The PDK used here is IHP SG13G2 with a modified .lib file: the timing, capacitance and power values were changed, while the .lef, .gds and wire RC files are unchanged. All results below are for the modified .lib, and differ from what the original PDK gives.

### src/rtl/opti_sos_pkg.sv
// Shared definitions for the opti_sos biquad cascade: FSM state codes,
// coefficient tap indices, unity-coefficient helper and output clamp.
package opti_sos_pkg;

  // FSM state codes
  localparam logic [1:0] ST_IDLE = 2'd0;
  localparam logic [1:0] ST_RUN  = 2'd1;
  localparam logic [1:0] ST_WB   = 2'd2;
  localparam logic [1:0] ST_OUT  = 2'd3;

  // Tap order inside one section: feed-forward terms first, then feedback
  localparam logic [2:0] TAP_B0 = 3'd0;
  localparam logic [2:0] TAP_B1 = 3'd1;
  localparam logic [2:0] TAP_B2 = 3'd2;
  localparam logic [2:0] TAP_A1 = 3'd3;
  localparam logic [2:0] TAP_A2 = 3'd4;
  localparam int         NTAP   = 5;

  // Unity gain for a coefficient with frac_w fractional bits
  function automatic logic [63:0] coef_one(input int frac_w);
    return 64'd1 << frac_w;
  endfunction

  // Clamp a signed value to the range of a dw-bit signed word
  function automatic logic signed [63:0] saturate(input logic signed [63:0] v, input int dw);
    logic signed [63:0] hi;
    logic signed [63:0] lo;
    hi = (64'sd1 <<< (dw - 1)) - 64'sd1;
    lo = -(64'sd1 <<< (dw - 1));
    if (v > hi)      return hi;
    else if (v < lo) return lo;
    else             return v;
  endfunction

endpackage

### src/rtl/opti_sos_mac.sv
// Shared multiply-accumulator for the biquad cascade. Accumulates signed
// coef*data products (add or subtract), then rounds, shifts down by FRAC_W
// and clamps to DATA_W. Rounding adder exists only with OPTI_SOS_ROUND_EN.
import opti_sos_pkg::*;

module opti_sos_mac #(
  parameter int DATA_W  = 24,
  parameter int COEF_W  = 24,
  parameter int FRAC_W  = 22,
  parameter int ACC_GRD = 4
) (
  input  logic              clk,
  input  logic              rst_n,
  input  logic              clr,
  input  logic              en,
  input  logic              sub,
  input  logic [COEF_W-1:0] coef,
  input  logic [DATA_W-1:0] data,
  output logic [DATA_W-1:0] ysat,
  output logic              sat_hit
);
  localparam int PROD_W = DATA_W + COEF_W;
  localparam int ACC_W  = PROD_W + ACC_GRD;

  logic signed [PROD_W-1:0] prod;
  logic signed [ACC_W-1:0]  prod_ext;
  logic signed [ACC_W-1:0]  acc;
  logic signed [ACC_W-1:0]  rnd;
  logic signed [ACC_W-1:0]  shr;
  logic signed [63:0]       shr64;
  logic signed [63:0]       clip;

  assign prod     = $signed(coef) * $signed(data);
  assign prod_ext = {{ACC_GRD{prod[PROD_W-1]}}, prod};

`ifdef OPTI_SOS_ROUND_EN
  localparam logic signed [ACC_W-1:0] RND_K = ACC_W'(1) << (FRAC_W - 1);
  assign rnd = acc + RND_K;
`else
  assign rnd = acc;
`endif

  assign shr     = rnd >>> FRAC_W;
  assign shr64   = {{(64-ACC_W){shr[ACC_W-1]}}, shr};
  assign clip    = saturate(shr64, DATA_W);
  assign ysat    = clip[DATA_W-1:0];
  assign sat_hit = (clip != shr64);

  // Accumulator: cleared between sections, one product per RUN cycle
  always_ff @(posedge clk or negedge rst_n) begin
    if (!rst_n)   acc <= '0;
    else if (clr) acc <= '0;
    else if (en)  acc <= sub ? acc - prod_ext : acc + prod_ext;
  end

endmodule

### src/rtl/opti_sos_cascade.sv
// Cascade of NUM_SEC Direct-Form-I biquads time-sharing one MAC.
// Holds the sample FSM, the per-section coefficient file and x/y histories.
// Optional round-half-up before the output shift: define OPTI_SOS_ROUND_EN.
import opti_sos_pkg::*;

module opti_sos_cascade #(
  parameter int DATA_W  = 24,
  parameter int COEF_W  = 24,
  parameter int FRAC_W  = 22,
  parameter int NUM_SEC = 4,
  parameter int ACC_GRD = 4,
  localparam int NCOEF  = NTAP * NUM_SEC,
  localparam int AW     = $clog2(NCOEF)
) (
  input  logic              clk,
  input  logic              rst_n,
  input  logic              in_valid,
  output logic              in_ready,
  input  logic [DATA_W-1:0] in_data,
  output logic              out_valid,
  input  logic              out_ready,
  output logic [DATA_W-1:0] out_data,
  input  logic              coef_we,
  input  logic [AW-1:0]     coef_addr,
  input  logic [COEF_W-1:0] coef_wdata,
  output logic              coef_ready,
  input  logic              hist_clr,
  output logic              sat_flag,
  output logic              busy
);
  localparam int SW = (NUM_SEC > 1) ? $clog2(NUM_SEC) : 1;
  localparam logic [COEF_W-1:0] ONE = COEF_W'(coef_one(FRAC_W));

  logic [1:0]        state;
  logic [SW-1:0]     sec;
  logic [2:0]        tap;
  logic [DATA_W-1:0] x_cur;
  logic              clr_pend;

  logic [COEF_W-1:0] coef_mem [NCOEF];
  logic [DATA_W-1:0] x1 [NUM_SEC];
  logic [DATA_W-1:0] x2 [NUM_SEC];
  logic [DATA_W-1:0] y1 [NUM_SEC];
  logic [DATA_W-1:0] y2 [NUM_SEC];

  logic [AW-1:0]     cidx;
  logic [DATA_W-1:0] op;
  logic [DATA_W-1:0] ysat;
  logic              sat_hit;
  logic              in_fire, out_fire, coef_wr, hist_zero, last_sec;

  assign in_ready   = (state == ST_IDLE);
  assign coef_ready = (state == ST_IDLE);
  assign out_valid  = (state == ST_OUT);
  assign busy       = (state != ST_IDLE);
  assign in_fire    = in_ready && in_valid;
  assign out_fire   = out_valid && out_ready;
  assign coef_wr    = coef_we && coef_ready && (int'(coef_addr) < NCOEF);
  assign last_sec   = (int'(sec) == NUM_SEC - 1);
  // Histories clear immediately in IDLE; a request seen while busy waits
  // until the finished sample is handed off so that sample keeps old state.
  assign hist_zero  = (in_ready && hist_clr) || (out_fire && (clr_pend || hist_clr));

  // Select coefficient and operand for the current tap
  always_comb begin
    cidx = AW'(int'(sec) * NTAP + int'(tap));
    op   = '0;
    case (tap)
      TAP_B0:  op = x_cur;
      TAP_B1:  op = x1[sec];
      TAP_B2:  op = x2[sec];
      TAP_A1:  op = y1[sec];
      default: op = y2[sec];
    endcase
  end

  opti_sos_mac #(
    .DATA_W (DATA_W),
    .COEF_W (COEF_W),
    .FRAC_W (FRAC_W),
    .ACC_GRD(ACC_GRD)
  ) u_mac (
    .clk    (clk),
    .rst_n  (rst_n),
    .clr    (in_fire || (state == ST_WB)),
    .en     (state == ST_RUN),
    .sub    (tap >= TAP_A1),
    .coef   (coef_mem[cidx]),
    .data   (op),
    .ysat   (ysat),
    .sat_hit(sat_hit)
  );

  // Sample FSM: capture, five MACs per section, write-back, hold output
  always_ff @(posedge clk or negedge rst_n) begin
    if (!rst_n) begin
      state    <= ST_IDLE;
      sec      <= '0;
      tap      <= TAP_B0;
      x_cur    <= '0;
      out_data <= '0;
    end else begin
      case (state)
        ST_IDLE: if (in_valid) begin
          x_cur <= in_data;
          sec   <= '0;
          tap   <= TAP_B0;
          state <= ST_RUN;
        end
        ST_RUN: begin
          if (tap == TAP_A2) state <= ST_WB;
          else               tap   <= tap + 3'd1;
        end
        ST_WB: begin
          tap <= TAP_B0;
          if (!last_sec) begin
            x_cur <= ysat;
            sec   <= sec + 1'b1;
            state <= ST_RUN;
          end else begin
            out_data <= ysat;
            state    <= ST_OUT;
          end
        end
        default: if (out_ready) state <= ST_IDLE;
      endcase
    end
  end

  // Coefficient file: passthrough on reset, writable only while idle
  always_ff @(posedge clk or negedge rst_n) begin
    if (!rst_n) begin
      for (int i = 0; i < NCOEF; i++) coef_mem[i] <= (i % NTAP == 0) ? ONE : '0;
    end else if (coef_wr) begin
      coef_mem[coef_addr] <= coef_wdata;
    end
  end

  // Per-section delay lines, shifted once at each section write-back
  always_ff @(posedge clk or negedge rst_n) begin
    if (!rst_n) begin
      for (int i = 0; i < NUM_SEC; i++) begin
        x1[i] <= '0; x2[i] <= '0; y1[i] <= '0; y2[i] <= '0;
      end
    end else if (hist_zero) begin
      for (int i = 0; i < NUM_SEC; i++) begin
        x1[i] <= '0; x2[i] <= '0; y1[i] <= '0; y2[i] <= '0;
      end
    end else if (state == ST_WB) begin
      x2[sec] <= x1[sec];
      x1[sec] <= x_cur;
      y2[sec] <= y1[sec];
      y1[sec] <= ysat;
    end
  end

  // Sticky saturation flag and deferred history-clear request
  always_ff @(posedge clk or negedge rst_n) begin
    if (!rst_n) begin
      sat_flag <= 1'b0;
      clr_pend <= 1'b0;
    end else begin
      if (hist_zero)                          sat_flag <= 1'b0;
      else if ((state == ST_WB) && sat_hit)   sat_flag <= 1'b1;
      if (out_fire)                           clr_pend <= 1'b0;
      else if (hist_clr && busy)              clr_pend <= 1'b1;
    end
  end

endmodule

### config.mk
export PLATFORM = ihp-sg13g2
export DESIGN_NAME = opti_sos_cascade
export DESIGN_NICKNAME = d
export VERILOG_FILES = /design/src/rtl/opti_sos_pkg.sv /design/src/rtl/opti_sos_mac.sv /design/src/rtl/opti_sos_cascade.sv
export SDC_FILE = /design/constraint.sdc
export NUM_CORES = 2
export LEC_CHECK = 0
export BUFFER_PORTS_ARGS = -buffer_cell sg13g2_buf_2
export CAP_MARGIN = 10
export CORE_ASPECT_RATIO = 1.1
export CORE_MARGIN = 25
export CORE_UTILIZATION = 50
export DETAILED_ROUTE_END_ITERATION = 10
export LIB_FILES = /design/modified/sg13g2_stdcell_typ_1p20V_25C.lib
export PLACE_DENSITY = 0.66
export SKIP_CTS_REPAIR_TIMING = 1
export SLEW_MARGIN = 20
export SYNTH_ARGS = -nofsm -noshare
export SYNTH_HDL_FRONTEND = slang
export SYNTH_HIERARCHICAL = 1
export SYNTH_SLANG_ARGS = --single-unit
### constraint.sdc
create_clock -name clk -period 38.8 [get_ports clk]
set_input_delay 1.94 -clock clk [delete_from_list [all_inputs] [get_ports clk]]
set_output_delay 1.94 -clock clk [all_outputs]
set_load 0.01 [all_outputs]
### ihp-sg13g2_excerpts/config.mk
# Some lines of ihp-sg13g2/config.mk
# The design's config.mk overrides what is set with ?=.
export DONT_USE_CELLS += \
sg13g2_lgcp_1 \
sg13g2_sighold \
sg13g2_slgcp_1 \
sg13g2_dfrbp_2
export IO_PLACER_V ?= Metal2
export IO_PLACER_H ?= Metal3
export CORE_MARGIN ?= 17.5
export PLACE_DENSITY ?= 0.65
export MIN_ROUTING_LAYER    ?= Metal2
export MAX_ROUTING_LAYER    ?= Metal5
### ihp-sg13g2_excerpts/tech.lef
# Some lines of ihp-sg13g2/lef/sg13g2_tech.lef
LAYER Metal1
  TYPE ROUTING ;
  DIRECTION HORIZONTAL ;
  PITCH 0.42 ;
  WIDTH 0.16 ;
END Metal1
LAYER Metal2
  TYPE ROUTING ;
  DIRECTION VERTICAL ;
  PITCH 0.48 ;
  WIDTH 0.20 ;
END Metal2
LAYER Metal3
  TYPE ROUTING ;
  DIRECTION HORIZONTAL ;
  PITCH 0.42 ;
  WIDTH 0.20 ;
END Metal3
LAYER Metal4
  TYPE ROUTING ;
  DIRECTION VERTICAL ;
  PITCH 0.48 ;
  WIDTH 0.20 ;
END Metal4
LAYER Metal5
  TYPE ROUTING ;
  DIRECTION HORIZONTAL ;
  PITCH 0.42 ;
  WIDTH 0.20 ;
END Metal5
# Some lines of ihp-sg13g2/lef/sg13g2_stdcell.lef
SITE CoreSite
  CLASS CORE ;
  SIZE 0.48 BY 3.78 ;
END CoreSite
### ihp-sg13g2_excerpts/setRC.tcl
# Some lines of ihp-sg13g2/setRC.tcl
# kohm/um and pF/um, for estimates until the routed wires are extracted.
set_layer_rc -layer Metal2 -resistance 2.53519E-03 -capacitance 1.69121E-04
set_layer_rc -layer Metal3 -resistance 1.54329E-03 -capacitance 1.82832E-04
set_layer_rc -layer Metal4 -resistance 6.31424E-04 -capacitance 1.66454E-04
set_layer_rc -layer Metal5 -resistance 6.84051E-04 -capacitance 8.57431E-05
set_wire_rc -signal -resistance 2.07259E-03 -capacitance 1.73072E-04
set_wire_rc -clock -resistance 2.48603E-03 -capacitance 1.44812E-04
### ihp-sg13g2_excerpts/modified/cells.lib
/* Modified .lib (not the original IHP SG13G2 values) */
/* Excerpt of the modified library that the flow read. Cells: for some kinds of gate, the type with
   the most instances after synthesis. It also covers part of the worst setup path after synthesis.
   Some of that path's arcs have their delay table, with only the index points near the path's slews
   and loads. Of an arc's conditions, only those that set its delay on the path are kept. Further
   tables are examples, with their first few index points only. Everything else is left out. */
/* /design/modified/sg13g2_stdcell_typ_1p20V_25C.lib (modified) */
library (sg13g2_stdcell_typ_1p20V_25C) {
  delay_model : table_lookup;
  capacitive_load_unit (1,pf);
  leakage_power_unit : "1pW";
  time_unit : "1ns";
  voltage_unit : "1V";
  input_threshold_pct_fall : 50;
  input_threshold_pct_rise : 50;
  nom_voltage : 1.2;
  output_threshold_pct_fall : 50;
  output_threshold_pct_rise : 50;
  slew_lower_threshold_pct_fall : 20;
  slew_lower_threshold_pct_rise : 20;
  slew_upper_threshold_pct_fall : 80;
  slew_upper_threshold_pct_rise : 80;
  power_lut_template (POWER_7x7ds1) {
    variable_1 : input_transition_time;
    variable_2 : total_output_net_capacitance;
  }
  lu_table_template (TIMING_DELAY_7x7ds1) {
    variable_1 : input_net_transition;
    variable_2 : total_output_net_capacitance;
  }
  power_lut_template (passive_POWER_7x1ds1) {
    variable_1 : input_transition_time;
  }
  cell (sg13g2_a21oi_1) {
    area : 9.072;
    cell_leakage_power : 68.6862;
    pin (Y) {
      direction : "output";
      function : "!((A1*A2)+B1)";
      timing () {
        related_pin : "A1";
        timing_sense : negative_unate;
        timing_type : combinational;
        cell_fall (TIMING_DELAY_7x7ds1) {
          index_1 ("0.0186, 0.0966");
          index_2 ("0.001, 0.0234");
          values ( \
            "0.0544923, 0.185302", \
            "0.094713, 0.243276" \
          );
        }
      }
    }
    pin (A1) {
      direction : "input";
      capacitance : 0.00364684;
      rise_capacitance : 0.00361296;
      fall_capacitance : 0.00368072;
    }
    pin (A2) {
      direction : "input";
      capacitance : 0.00368988;
      rise_capacitance : 0.00374594;
      fall_capacitance : 0.00363382;
    }
    pin (B1) {
      direction : "input";
      capacitance : 0.00348273;
      rise_capacitance : 0.00356805;
      fall_capacitance : 0.00339743;
    }
  }
  cell (sg13g2_and2_1) {
    area : 9.072;
    cell_leakage_power : 110.088;
    pin (X) {
      direction : "output";
      function : "(A*B)";
      timing () {
        related_pin : "B";
        timing_sense : positive_unate;
        timing_type : combinational;
        cell_fall (TIMING_DELAY_7x7ds1) {
          index_1 ("0.0186, 0.0966");
          index_2 ("0.001, 0.0234");
          values ( \
            "0.0737338, 0.141558", \
            "0.116839, 0.18602" \
          );
        }
      }
    }
    pin (A) {
      direction : "input";
      capacitance : 0.00325448;
      rise_capacitance : 0.00325679;
      fall_capacitance : 0.00325215;
    }
    pin (B) {
      direction : "input";
      capacitance : 0.00324623;
      rise_capacitance : 0.00331456;
      fall_capacitance : 0.00317791;
    }
  }
  cell (sg13g2_buf_1) {
    area : 7.2576;
    cell_leakage_power : 88.2536;
    pin (X) {
      direction : "output";
      function : "A";
    }
    pin (A) {
      direction : "input";
      capacitance : 0.00215022;
      rise_capacitance : 0.00217809;
      fall_capacitance : 0.00212235;
    }
  }
  cell (sg13g2_buf_16) {
    area : 45.36;
    pin (X) {
      direction : "output";
      function : "A";
      timing () {
        related_pin : "A";
        timing_sense : positive_unate;
        timing_type : combinational;
        cell_rise (TIMING_DELAY_7x7ds1) {
          index_1 ("0.0186, 0.0966, 0.174");
          index_2 ("0.001, 0.3744, 0.624");
          values ( \
            "0.0934692, 0.217003, 0.290585", \
            "0.156329, 0.281856, 0.355282", \
            "0.197103, 0.325997, 0.399098" \
          );
        }
      }
    }
    pin (A) {
      direction : "input";
      capacitance : 0.0161974;
      rise_capacitance : 0.016469;
      fall_capacitance : 0.0159258;
    }
  }
  cell (sg13g2_dfrbpq_1) {
    area : 48.9888;
    cell_leakage_power : 479.885;
    pin (Q) {
      direction : "output";
      function : "IQ";
      timing () {
        related_pin : "CLK";
        timing_sense : non_unate;
        timing_type : rising_edge;
        cell_rise (TIMING_DELAY_7x7ds1) {
          index_1 ("0.0186, 0.0966, 0.174");
          index_2 ("0.001, 0.0234");
          values ( \
            "0.178196, 0.252574", \
            "0.221027, 0.29606", \
            "0.250289, 0.325185" \
          );
        }
      }
    }
    pin (CLK) {
      direction : "input";
      capacitance : 0.00335131;
      rise_capacitance : 0.00359291;
      fall_capacitance : 0.00306944;
      internal_power () {
        rise_power (passive_POWER_7x1ds1) {
          index_1 ("0.0186, 0.0966, 0.174");
          values ( \
            "0.0193319, 0.0186559, 0.0187021" \
          );
        }
      }
    }
    pin (D) {
      direction : "input";
      capacitance : 0.00171774;
      rise_capacitance : 0.00170553;
      fall_capacitance : 0.00172996;
    }
    pin (RESET_B) {
      direction : "input";
      capacitance : 0.00615486;
      rise_capacitance : 0.00616687;
      fall_capacitance : 0.00614484;
    }
    ff (IQ,IQN) {
      clear : "RESET_B'";
      clocked_on : "CLK";
      next_state : "D";
    }
  }
  cell (sg13g2_inv_1) {
    area : 5.4432;
    cell_leakage_power : 39.062;
    pin (Y) {
      direction : "output";
      function : "!(A)";
      timing () {
        related_pin : "A";
        timing_sense : negative_unate;
        timing_type : combinational;
        cell_rise (TIMING_DELAY_7x7ds1) {
          index_1 ("0.0186, 0.0966, 0.174");
          index_2 ("0.001, 0.0234, 0.039");
          values ( \
            "0.0242663, 0.100178, 0.151202", \
            "0.0470034, 0.150307, 0.203364", \
            "0.058362, 0.190015, 0.24926" \
          );
        }
      }
    }
    pin (A) {
      direction : "input";
      capacitance : 0.00335492;
      rise_capacitance : 0.00341546;
      fall_capacitance : 0.00329438;
    }
  }
  cell (sg13g2_mux2_1) {
    area : 18.144;
    cell_leakage_power : 152.73;
    pin (X) {
      direction : "output";
      function : "(!S*A0)+(S*A1)";
      internal_power () {
        related_pin : "S";
        rise_power (POWER_7x7ds1) {
          index_1 ("0.0186, 0.0966, 0.174");
          index_2 ("0.001, 0.0234, 0.039");
          values ( \
            "0.0142505, 0.0148481, 0.0148912", \
            "0.0141071, 0.0146744, 0.0147661", \
            "0.0140581, 0.0145142, 0.0146109" \
          );
        }
      }
    }
    pin (A0) {
      direction : "input";
      capacitance : 0.00347569;
      rise_capacitance : 0.00352876;
      fall_capacitance : 0.0034226;
    }
    pin (A1) {
      direction : "input";
      capacitance : 0.00360576;
      rise_capacitance : 0.00365862;
      fall_capacitance : 0.0035529;
    }
    pin (S) {
      direction : "input";
      capacitance : 0.00631289;
      rise_capacitance : 0.00637074;
      fall_capacitance : 0.00625504;
    }
  }
  cell (sg13g2_mux4_1) {
    area : 38.1024;
    pin (X) {
      direction : "output";
      function : "(A0*(!S0*!S1))+(A1*(S0*!S1))+(A2*(!S0*S1))+(A3*(S0*S1))";
      timing () {
        related_pin : "S0";
        timing_sense : negative_unate;
        timing_type : combinational;
        when : "(A2 * !A3 * S1)";
        cell_fall (TIMING_DELAY_7x7ds1) {
          index_1 ("0.0966, 0.174, 0.3294");
          index_2 ("0.001, 0.0234");
          values ( \
            "0.356331, 0.479151", \
            "0.394721, 0.517408", \
            "0.451209, 0.573605" \
          );
        }
      }
    }
    pin (A0) {
      direction : "input";
      capacitance : 0.003478;
      rise_capacitance : 0.00353235;
      fall_capacitance : 0.00342365;
    }
    pin (A1) {
      direction : "input";
      capacitance : 0.00344968;
      rise_capacitance : 0.00350069;
      fall_capacitance : 0.00339867;
    }
    pin (A2) {
      direction : "input";
      capacitance : 0.00347631;
      rise_capacitance : 0.0035285;
      fall_capacitance : 0.00342413;
    }
    pin (A3) {
      direction : "input";
      capacitance : 0.00355351;
      rise_capacitance : 0.00360424;
      fall_capacitance : 0.00350277;
    }
    pin (S0) {
      direction : "input";
      capacitance : 0.010311;
      rise_capacitance : 0.0122883;
      fall_capacitance : 0.00833363;
    }
    pin (S1) {
      direction : "input";
      capacitance : 0.00627256;
      rise_capacitance : 0.00634163;
      fall_capacitance : 0.0062035;
    }
  }
  cell (sg13g2_nand2_1) {
    area : 7.2576;
    cell_leakage_power : 81.2456;
    pin (Y) {
      direction : "output";
      function : "!(A*B)";
      timing () {
        related_pin : "B";
        timing_sense : negative_unate;
        timing_type : combinational;
        cell_fall (TIMING_DELAY_7x7ds1) {
          index_1 ("0.0186, 0.0966, 0.174");
          index_2 ("0.001, 0.0234");
          values ( \
            "0.0413719, 0.151247", \
            "0.0704394, 0.194771", \
            "0.087286, 0.231704" \
          );
        }
      }
    }
    pin (A) {
      direction : "input";
      capacitance : 0.00256848;
      rise_capacitance : 0.0026056;
      fall_capacitance : 0.00253136;
    }
    pin (B) {
      direction : "input";
      capacitance : 0.00265053;
      rise_capacitance : 0.00275547;
      fall_capacitance : 0.00254558;
    }
  }
  cell (sg13g2_nor2_1) {
    area : 7.2576;
    cell_leakage_power : 56.388;
    pin (Y) {
      direction : "output";
      function : "!(A+B)";
      timing () {
        related_pin : "B";
        timing_sense : negative_unate;
        timing_type : combinational;
        cell_rise (TIMING_DELAY_7x7ds1) {
          index_1 ("0.0186, 0.0966, 0.174");
          index_2 ("0.001, 0.0234");
          values ( \
            "0.056001, 0.265257", \
            "0.0921429, 0.321037", \
            "0.111665, 0.373589" \
          );
        }
      }
    }
    pin (A) {
      direction : "input";
      capacitance : 0.00352719;
      rise_capacitance : 0.00349413;
      fall_capacitance : 0.00356025;
    }
    pin (B) {
      direction : "input";
      capacitance : 0.00338611;
      rise_capacitance : 0.00347161;
      fall_capacitance : 0.00330059;
    }
  }
  cell (sg13g2_o21ai_1) {
    area : 9.072;
    cell_leakage_power : 143.103;
    pin (Y) {
      direction : "output";
      function : "!((A1+A2)*B1)";
      timing () {
        related_pin : "A2";
        timing_sense : negative_unate;
        timing_type : combinational;
        cell_rise (TIMING_DELAY_7x7ds1) {
          index_1 ("0.0186, 0.0966");
          index_2 ("0.001, 0.0234, 0.039");
          values ( \
            "0.0567293, 0.209873, 0.314024", \
            "0.0852605, 0.244432, 0.348925" \
          );
        }
      }
    }
    pin (A1) {
      direction : "input";
      capacitance : 0.00340527;
      rise_capacitance : 0.00349882;
      fall_capacitance : 0.00331171;
    }
    pin (A2) {
      direction : "input";
      capacitance : 0.00337401;
      rise_capacitance : 0.00356282;
      fall_capacitance : 0.0031852;
    }
    pin (B1) {
      direction : "input";
      capacitance : 0.00324173;
      rise_capacitance : 0.00333262;
      fall_capacitance : 0.00315084;
    }
  }
  cell (sg13g2_or2_1) {
    area : 9.072;
    cell_leakage_power : 70.0859;
    pin (X) {
      direction : "output";
      function : "(A+B)";
    }
    pin (A) {
      direction : "input";
      capacitance : 0.00266625;
      rise_capacitance : 0.00265604;
      fall_capacitance : 0.00267645;
    }
    pin (B) {
      direction : "input";
      capacitance : 0.00248089;
      rise_capacitance : 0.00253688;
      fall_capacitance : 0.00242489;
    }
  }
  cell (sg13g2_or3_1) {
    area : 12.7008;
    pin (X) {
      direction : "output";
      function : "(A+B+C)";
      timing () {
        related_pin : "A";
        timing_sense : positive_unate;
        timing_type : combinational;
        cell_fall (TIMING_DELAY_7x7ds1) {
          index_1 ("0.0186, 0.0966, 0.174");
          index_2 ("0.001, 0.0234");
          values ( \
            "0.194129, 0.303547", \
            "0.233561, 0.343205", \
            "0.261087, 0.372459" \
          );
        }
      }
    }
    pin (A) {
      direction : "input";
      capacitance : 0.00280177;
      rise_capacitance : 0.00281319;
      fall_capacitance : 0.00279035;
    }
    pin (B) {
      direction : "input";
      capacitance : 0.00272984;
      rise_capacitance : 0.00276953;
      fall_capacitance : 0.00269015;
    }
    pin (C) {
      direction : "input";
      capacitance : 0.00259533;
      rise_capacitance : 0.00269934;
      fall_capacitance : 0.00249132;
    }
  }
  cell (sg13g2_xnor2_1) {
    area : 14.5152;
    cell_leakage_power : 190.872;
    pin (Y) {
      direction : "output";
      function : "!(A^B)";
      internal_power () {
        related_pin : "B";
        rise_power (POWER_7x7ds1) {
          index_1 ("0.0186, 0.0966, 0.174");
          index_2 ("0.001, 0.0234");
          values ( \
            "0.010182, 0.0101396", \
            "0.00975036, 0.00995215", \
            "0.0097575, 0.00997" \
          );
        }
      }
    }
    pin (A) {
      direction : "input";
      capacitance : 0.00584666;
      rise_capacitance : 0.00588118;
      fall_capacitance : 0.00581214;
    }
    pin (B) {
      direction : "input";
      capacitance : 0.00529184;
      rise_capacitance : 0.00531399;
      fall_capacitance : 0.00526969;
    }
  }
  cell (sg13g2_xor2_1) {
    area : 14.5152;
    pin (X) {
      direction : "output";
      function : "(A^B)";
      timing () {
        related_pin : "B";
        timing_sense : positive_unate;
        timing_type : combinational;
        when : "!A";
        cell_rise (TIMING_DELAY_7x7ds1) {
          index_1 ("0.0186, 0.0966");
          index_2 ("0.001, 0.0234");
          values ( \
            "0.110791, 0.300954", \
            "0.15714, 0.350517" \
          );
        }
      }
    }
    pin (A) {
      direction : "input";
      capacitance : 0.00597508;
      rise_capacitance : 0.0060462;
      fall_capacitance : 0.00590396;
    }
    pin (B) {
      direction : "input";
      capacitance : 0.00534103;
      rise_capacitance : 0.00542544;
      fall_capacitance : 0.00525663;
    }
  }
}
(results with the modified .lib)
**Word-level counts from Yosys, hierarchy flattened**

Index checks and enable logic that the tools add are counted.

- Bitwise operators: 3
- $mul: 2
- Mux-type cells: 56
- Add/subtract/negate cells: 5
- $lt $le $gt $ge: 9
- Reductions and logical operators: 27
- Equality and inequality tests: 13

Operators with widths:

| kind | number |
|---|---|
| 96-bit two-way mux | 8 |
| 480-bit bitwise mux | 1 |
| 96-bit bitwise mux | 4 |
| 24-bit two-way mux | 14 |
| 24-bit binary-select mux with 2-bit select | 4 |
| 52-bit two-way mux | 3 |
| 64-bit two-way mux | 2 |
| 24-bit binary-select mux with 5-bit select | 1 |
| 24-bit demux with 5-bit select | 1 |
| 24-bit case mux with 4 select lines | 1 |
| 64-bit by 30-bit != test with 1-bit output | 1 |
| 52-bit by 48-bit adder with 52-bit output | 1 |
| 52-bit by 48-bit subtractor with 52-bit output | 1 |
| 24-bit demux with 2-bit select | 1 |
| 24-bit by 24-bit multiplier with 48-bit output | 1 |
| 24-bit case mux with 2 select lines | 1 |
| 30-bit by 24-bit > comparator with 1-bit output (second input constant) | 1 |
| 30-bit by 24-bit < comparator with 1-bit output (second input constant) | 1 |
| 6-bit greater-or-equal comparator (second input constant) | 2 |
| 2-bit two-way mux | 6 |
| 5-bit inverter with 6-bit output | 2 |
| 2-bit nonzero test | 6 |
| 1-bit logical AND | 10 |
| 3-bit case mux with 3 select lines | 1 |
| 27 further kinds | 41 |

- Logic and storage cells: 159
- Input bits: 59
- Register bits: 973
- Output and inout port bits: 29

**Longest topological paths before layout**

- Depth in word-level cells: 11
- Mapped depth: 73
- Gate-level depth less buffers: 54

**By module**

Netlist, hierarchy kept.

Modules (own cells, without submodules):

| module | area an instance (sq um) | seq. area each (sq um) | times used | cells an instance |
|---|---|---|---|---|
| opti_sos_cascade | 82763.2 | 45118.7 | 1 | 3857 |
| opti_sos_mac | 69458.1 | 2547.4 | 1 | 6562 |

**Worst setup path before layout**

Ideal clock, no wire load.

- Kind: reg2reg
- Start: register tap[1]
- End: register u_mac.acc[51]
- Path buffers: 15
- Clock period less this slack: 12.260 ns
- Path slack: 26.540 ns
- Cell stages (with the launch flop): 68
- Setup time: 0.156 ns
- Required time: 38.644 ns
- Arrival time: 12.104 ns
- Cell sequence: dfrbpq_1 -> buf_8 -> buf_16 -> xor2_1 -> buf_8 -> xor2_1 -> buf_2 -> buf_8 -> mux4_1 -> and2_1 -> or3_1 -> buf_16 -> buf_8 -> buf_8 -> nand2_1 -> xnor2_1 -> xnor2_1 -> xnor2_1 -> [... 32 more ...] -> a21o_1 -> buf_4 -> a21oi_1 -> o21ai_1 -> a21o_1 -> nand4_1 -> buf_2 -> a21oi_1 -> o21ai_1 -> a21oi_1 -> o21ai_1 -> a22oi_1 -> o21ai_1 -> nand2_1 -> a21oi_2 -> mux2_1 -> xor2_1 -> nor2_1

- Longest elaborated chain between the ends: 10
- Elaborated cells on any way between the ends: 17
- Those cells by class: 3 x add/sub; 1 x mul; 1 x order compare; 3 x eq/ne; 7 x mux; 1 x bitwise; 1 x reduce/logical

Ends and longest elaborated chain:

| item | line | RTL |
|---|---|---|
| start, declared | opti_sos_cascade.sv:36 | `logic [2:0] tap;` |
| start signal, assigned | opti_sos_cascade.sv:112 | `else tap <= tap + 3'd1;` |
| 5-bit by 3-bit adder with 5-bit output | opti_sos_cascade.sv:66 | `cidx = AW'(int'(sec) * NTAP + int'(tap));` |
| 5-bit inverter with 6-bit output (implied by the code) | opti_sos_cascade.sv:88 | `.coef (coef_mem[cidx]),` |
| 24-bit binary-select mux with 5-bit select | opti_sos_cascade.sv:88 |  |
| 24-bit two-way mux (implied by the code) (2 in a row) | opti_sos_cascade.sv:88 |  |
| 24-bit by 24-bit multiplier with 48-bit output | opti_sos_mac.sv:33 | `assign prod = $signed(coef) * $signed(data);` |
| 52-bit by 48-bit adder with 52-bit output / 52-bit by 48-bit subtractor with 52-bit output (equally long branches) | opti_sos_mac.sv:53 | `else if (en) acc <= sub ? acc - prod_ext : acc + prod_ext;` |
| 52-bit two-way mux * (2 in a row) | opti_sos_mac.sv:53 |  |
| 52-bit two-way mux * | opti_sos_mac.sv:52 | `else if (clr) acc <= '0;` |
| end signal, assigned | opti_sos_mac.sv:53 |  |
| end, declared | opti_sos_mac.sv:27 | `logic signed [ACC_W-1:0] acc;` |

Mark *: on every way between the ends. The rest lies on a longest branch, timed or not. The select of a mux whose other input is x is not followed.
A chain may end at the register's enable or synchronous reset.

**Worst setup path after layout**

- Start: register sec[0]
- End: register u_mac.acc[51]

- Longest elaborated chain between the ends: 11
- Elaborated cells on any way between the ends: 26
- Those cells by class: 3 x add/sub; 2 x mul; 19 x mux; 2 x bitwise

Ends and longest elaborated chain:

| item | line | RTL |
|---|---|---|
| start, declared | opti_sos_cascade.sv:35 | `logic [SW-1:0] sec;` |
| start signal, assigned | opti_sos_cascade.sv:118 | `sec <= sec + 1'b1;` |
| 2-bit by 3-bit multiplier with 5-bit output | opti_sos_cascade.sv:66 |  |
| 5-bit by 3-bit adder with 5-bit output | opti_sos_cascade.sv:66 |  |
| 5-bit inverter with 6-bit output (implied by the code) | opti_sos_cascade.sv:88 |  |
| 24-bit binary-select mux with 5-bit select | opti_sos_cascade.sv:88 |  |
| 24-bit two-way mux (implied by the code) (2 in a row) | opti_sos_cascade.sv:88 |  |
| 24-bit by 24-bit multiplier with 48-bit output * | opti_sos_mac.sv:33 |  |
| 52-bit by 48-bit adder with 52-bit output / 52-bit by 48-bit subtractor with 52-bit output (equally long branches) | opti_sos_mac.sv:53 |  |
| 52-bit two-way mux * (2 in a row) | opti_sos_mac.sv:53 |  |
| 52-bit two-way mux * | opti_sos_mac.sv:52 |  |

Marks and branches as above.

**The excerpt's cells in the synthesized netlist**

Instances and area:

| library cell | number | area of all instances (sq um) |
|---|---|---|
| nand2_1 | 1465 | 10632.4 |
| o21ai_1 | 1035 | 9389.5 |
| xnor2_1 | 1024 | 14863.6 |
| dfrbpq_1 | 973 | 47666.1 |
| mux2_1 | 765 | 13880.2 |
| nor2_1 | 722 | 5240.0 |
| a21oi_1 | 552 | 5007.7 |
| buf_1 | 523 | 3795.7 |
| xor2_1 | 335 | 4862.6 |
| and2_1 | 290 | 2630.9 |
| inv_1 | 285 | 1551.3 |
| or2_1 | 160 | 1451.5 |
| mux4_1 | 141 | 5372.4 |
| or3_1 | 59 | 749.3 |
| buf_16 | 22 | 997.9 |
| types not in the excerpt (29) | 2068 | 24130.0 |
| all cells | 10419 | 152221.2 |

**Cell delays on the worst setup path before layout**

Ideal clock, no wire load.

- Kind: reg2reg
- Clock arrival at the launching flip-flop: 0.0000 ns

Arcs:

| library cell | arc | transitions | input slew (ns) | load capacitance (pF) | arc delay (ns) | output arrival (ns) |
|---|---|---|---|---|---|---|
| dfrbpq_1 | CLK->Q | rise->rise | 0.0000 | 0.0083 | 0.1921 | 0.1921 |
| buf_8 | A->X | rise->rise | 0.0514 | 0.0391 | 0.1449 | 0.3370 |
| buf_16 | A->X | rise->rise | 0.0570 | 0.0426 | 0.1383 | 0.4753 |
| xor2_1 | B->X | rise->rise | 0.0438 | 0.0083 | 0.1879 | 0.6632 |
| buf_8 | A->X | rise->rise | 0.1447 | 0.0345 | 0.2046 | 0.8678 |
| xor2_1 | B->X | rise->rise | 0.0603 | 0.0025 | 0.1487 | 1.0164 |
| buf_2 | A->X | rise->rise | 0.0887 | 0.0371 | 0.2434 | 1.2599 |
| buf_8 | A->X | rise->rise | 0.1440 | 0.1229 | 0.2638 | 1.5237 |
| mux4_1 | S0->X | rise->fall | 0.1275 | 0.0032 | 0.3836 | 1.9073 |
| and2_1 | B->X | fall->fall | 0.0735 | 0.0028 | 0.1096 | 2.0169 |
| or3_1 | A->X | fall->fall | 0.0311 | 0.0185 | 0.2858 | 2.3027 |
| buf_16 | A->X | fall->fall | 0.1176 | 0.0345 | 0.1886 | 2.4913 |
| [... 44 more ...] | n/a | n/a | n/a | n/a | n/a | n/a |
| buf_2 | A->X | rise->rise | 0.0513 | 0.0096 | 0.1421 | 10.5723 |
| a21oi_1 | A1->Y | rise->fall | 0.0552 | 0.0032 | 0.0869 | 10.6592 |
| o21ai_1 | A2->Y | fall->rise | 0.0630 | 0.0038 | 0.0922 | 10.7513 |
| a21oi_1 | A2->Y | rise->fall | 0.0772 | 0.0064 | 0.1236 | 10.8749 |
| o21ai_1 | A2->Y | fall->rise | 0.0920 | 0.0066 | 0.1230 | 10.9980 |
| a22oi_1 | A2->Y | rise->fall | 0.1059 | 0.0032 | 0.1258 | 11.1237 |
| o21ai_1 | A2->Y | fall->rise | 0.0777 | 0.0116 | 0.1532 | 11.2769 |
| nand2_1 | B->Y | rise->fall | 0.1495 | 0.0071 | 0.1195 | 11.3965 |
| a21oi_2 | A1->Y | fall->rise | 0.0786 | 0.0182 | 0.1584 | 11.5548 |
| mux2_1 | S->X | rise->fall | 0.1454 | 0.0053 | 0.3008 | 11.8557 |
| xor2_1 | B->X | fall->fall | 0.0641 | 0.0033 | 0.1561 | 12.0118 |
| nor2_1 | B->Y | fall->rise | 0.0812 | 0.0017 | 0.0921 | 12.1039 |

- Arrival time: 12.1039 ns
- Required time: 38.6437 ns
- Path slack: 26.5398 ns

(results with the modified .lib)
==> results.sh <==
export IMPL_drv_fanout=1
export IMPL_final_max_slew_violation_count=0
export IMPL_critical_path_class="flop to flop"
export IMPL_overflow=0
export IMPL_start_kind="flop"
export IMPL_syn_num_nets=10500
export IMPL_antenna_found_initial=6
export IMPL_tns_ps=0
export IMPL_rsz0062_at_grt="false"
export IMPL_netlist_instances=10400
export IMPL_finalSetupViolCount=0
export IMPL_num_rows=152
export IMPL_crit_arrival_ps=19380
export IMPL_cp_slowest_cell="xor2_1"
export IMPL_ys_ff_latch=973
export IMPL_root_buffer="buf_16"
export IMPL_max_cap_violations=0
export IMPL_wl_metal2_mm=176
export IMPL_r2r_end="u_mac/acc[51]$_DFFE_PN0P_"
export IMPL_yosysTopAreaCellShare_pct=31.3
export IMPL_worst_path_stages=58
export IMPL_tightest_slew_ps=1850
export IMPL_cp_startpoint="sec[0]$_DFFE_PN0P_"
export IMPL_skew_ps=36.7
export IMPL_initial_core_util_pct=50.4
export IMPL_core_mm2=0.302
export IMPL_crit_fanout=8
export IMPL_route_metal3_wl_mm=146
export IMPL_fin_cells=10600
export IMPL_first_iter_violations=5159
export IMPL_critical_path_top_delay_family="simple AND/OR/NAND/NOR gates"
export IMPL_cts_clk_slew_worst_paths_ps=40
export IMPL_grt_pass1_vias=71200
export IMPL_cts_tree="built"
export IMPL_die_area_mm2=0.362
export IMPL_period_share_pct=48.4
export IMPL_min_period_ps=18760
export IMPL_synth_comb_area_leader="simple AND/OR/NAND/NOR gates"
export IMPL_layout_nets=10700
export IMPL_cts_sinks=973
export IMPL_numCtsBuffers=172
export IMPL_required_ps=39420
export IMPL_cp_num_buf_inv=7
export IMPL_synth_most_common_cell="nand2_1"
export IMPL_grt_max_degree=17
export IMPL_relSlewSlack_pct=26.3
export IMPL_dp_hpwl_mm=276
export IMPL_ant_nets=0
export IMPL_grt_pass1_wl_mm=518
export IMPL_grt_use_total_pct=11.8
export IMPL_clk_path_buf_depth=4
export IMPL_synth_common_cells="1465 x nand2_1, 1035 x o21ai_1, 1024 x xnor2_1"
export IMPL_taps=0
export IMPL_die_w_um=576
export IMPL_synthesis_area_mm2=0.152
export IMPL_drive_above_1_share_pct=3.30
export IMPL_syn_avg_cell_area_um2=14.6
export IMPL_synthMuxAreaShare_pct=12.7
export IMPL_dieHeight_um=629
export IMPL_yosys_area_share_simple_pct=21.0
export IMPL_drt_total_wl_mm=344
export IMPL_synth_ff_type="dfrbpq_1"
export IMPL_highest_layer="Metal5"
export IMPL_hold_violations=0
export IMPL_hold_class="flop to flop"
export IMPL_yosys_top_cells_area="dfrbpq_1 31%, xnor2_1 9.8%, mux2_1 9.1%"
export IMPL_clk_latency_ps=790
export IMPL_r2r_slack_ps=20040
export IMPL_reg2reg_depth=58
export IMPL_violations="max-fanout violations"
export IMPL_r2r_start="sec[0]$_DFFE_PN0P_"
export IMPL_numPortBuffers=87
export IMPL_syn_to_final_growth_pct=2.74
export IMPL_first_pass_iters=5
export IMPL_synth_area_leader_cell="dfrbpq_1"
export IMPL_synth_distinct_cells=44
export IMPL_vias=74300
export IMPL_yosysSeqAreaShare_pct=31.3
export IMPL_htreeDepth=5
export IMPL_critPathCapture="u_mac/acc[51]$_DFFE_PN0P_"
export IMPL_synth_xor_area_share_pct=13.0
export IMPL_cpPeakStageDelay_ps=1380
export IMPL_viasPerCell=7.00
export IMPL_synth_compound_area_share_pct=13.2
export IMPL_wl_metal4_mm=21.4
export IMPL_fillCellCount=17100
export IMPL_boundaryPins=88
export IMPL_fmax_ghz=0.0533
export IMPL_drc=0
export IMPL_gp_congestion=0.506
export IMPL_placed_cells=10400
export IMPL_yosysWarnings=4
export IMPL_status="finished, violations left"
export IMPL_wl_per_cell_um=32.5
export IMPL_endpoint_kind="flop"
## routing by layer
layer / vias up / global-route usage (%)
Metal5: - / 0
Metal4: 32 / 0.786
Metal3: 2659 / 18.1
Metal2: 35200 / 29.4
Metal1: 36400 / -
## state kept, by name, indices dropped and copies added (netlist names), 2 cells and up
register and count:
coef_mem 480, x1 96, x2 96, y1 96, y2 96, u_mac/acc 52, out_data 24, x_cur 24
tap 3, sec 2, state 2
## worst min-delay path by stage
stage                                         start                        end  cells after the start
after floorplan           coef_mem[358]$_DFFE_PN1P_  coef_mem[358]$_DFFE_PN1P_                      2
after global placement    coef_mem[358]$_DFFE_PN1P_  coef_mem[358]$_DFFE_PN1P_                      2
after detailed placement         x1[60]$_DFFE_PN0P_         x1[60]$_DFFE_PN0P_                      2
after CTS                        y1[31]$_DFFE_PN0P_         y1[31]$_DFFE_PN0P_                      2
after global routing             x1[54]$_DFFE_PN0P_         x1[54]$_DFFE_PN0P_                      2
final                            y1[31]$_DFFE_PN0P_         y1[31]$_DFFE_PN0P_                      2
## worst register-to-register path, delay by kind of cell (launching register included)
kind / cells / stage delay (ps)
compound gates: 23 / 4940
xor+xnor: 5 / 2890
buf+inv: 7 / 3720
flops: 1 / 250
mux: 3 / 1220
simple gates: 20 / 5560
## layout by cell type (no fill, tap or decap), types with 121 or more instances in the layout
cell type / Yosys / routed
a21o_1: 176 / 176
nand4_1: 133 / 133
nand2b_1: 160 / 160
xnor2_1: 1024 / 1024
xor2_1: 335 / 335
dfrbpq_1: 973 / 973
mux4_1: 141 / 141
mux2_1: 765 / 765
a22oi_1: 183 / 183
nor2_1: 722 / 722
or2_1: 160 / 160
nor3_1: 122 / 121
nand2_1: 1465 / 1465
a21oi_1: 552 / 552
o21ai_1: 1035 / 1035
buf_1: 523 / 984
and2_1: 290 / 290
buf_16: 22 / 178
inv_1: 285 / 285
nand3_1: 343 / 343
## metrics by stage
| stage | hold slack, ps | util, % | cell area, um^2 | worst slack (ps) |
|---|---|---|---|---|
| CTS | 335 | 51.8 | 156000 | 20070 |
| floorplan | 300 | - | 152000 | 26540 |
| global route | 348 | 51.8 | 156000 | 18420 |
| global placement | 315 | 49.1 | 148000 | 20220 |
| detailed placement | 322 | 49.1 | 148000 | 20000 |
| finish | 334 | 51.8 | 156000 | 20040 |
## logic make-up after synthesis
family          after synthesis
xor+xnor                   1359
simple gates               3778
buf+inv                    1351
mux                         913
compound gates             2045
flops                       973
## layout make-up
type                    count  area, um^2  share of cell area (%)
diodes                      1        5.44                 0.00348
clock buffers             179        8100                    5.18
clock inverters             1        7.26                 0.00464
inverters                 289        1590                    1.02
multi-input cells        8095       91100                    58.2
flip-flops and latches    973       47700                    30.5
repair buffers           1071        7930                    5.07
Power is not shown: default switching activity piles up to over one toggle a cycle in this logic, so the estimate is an artifact.
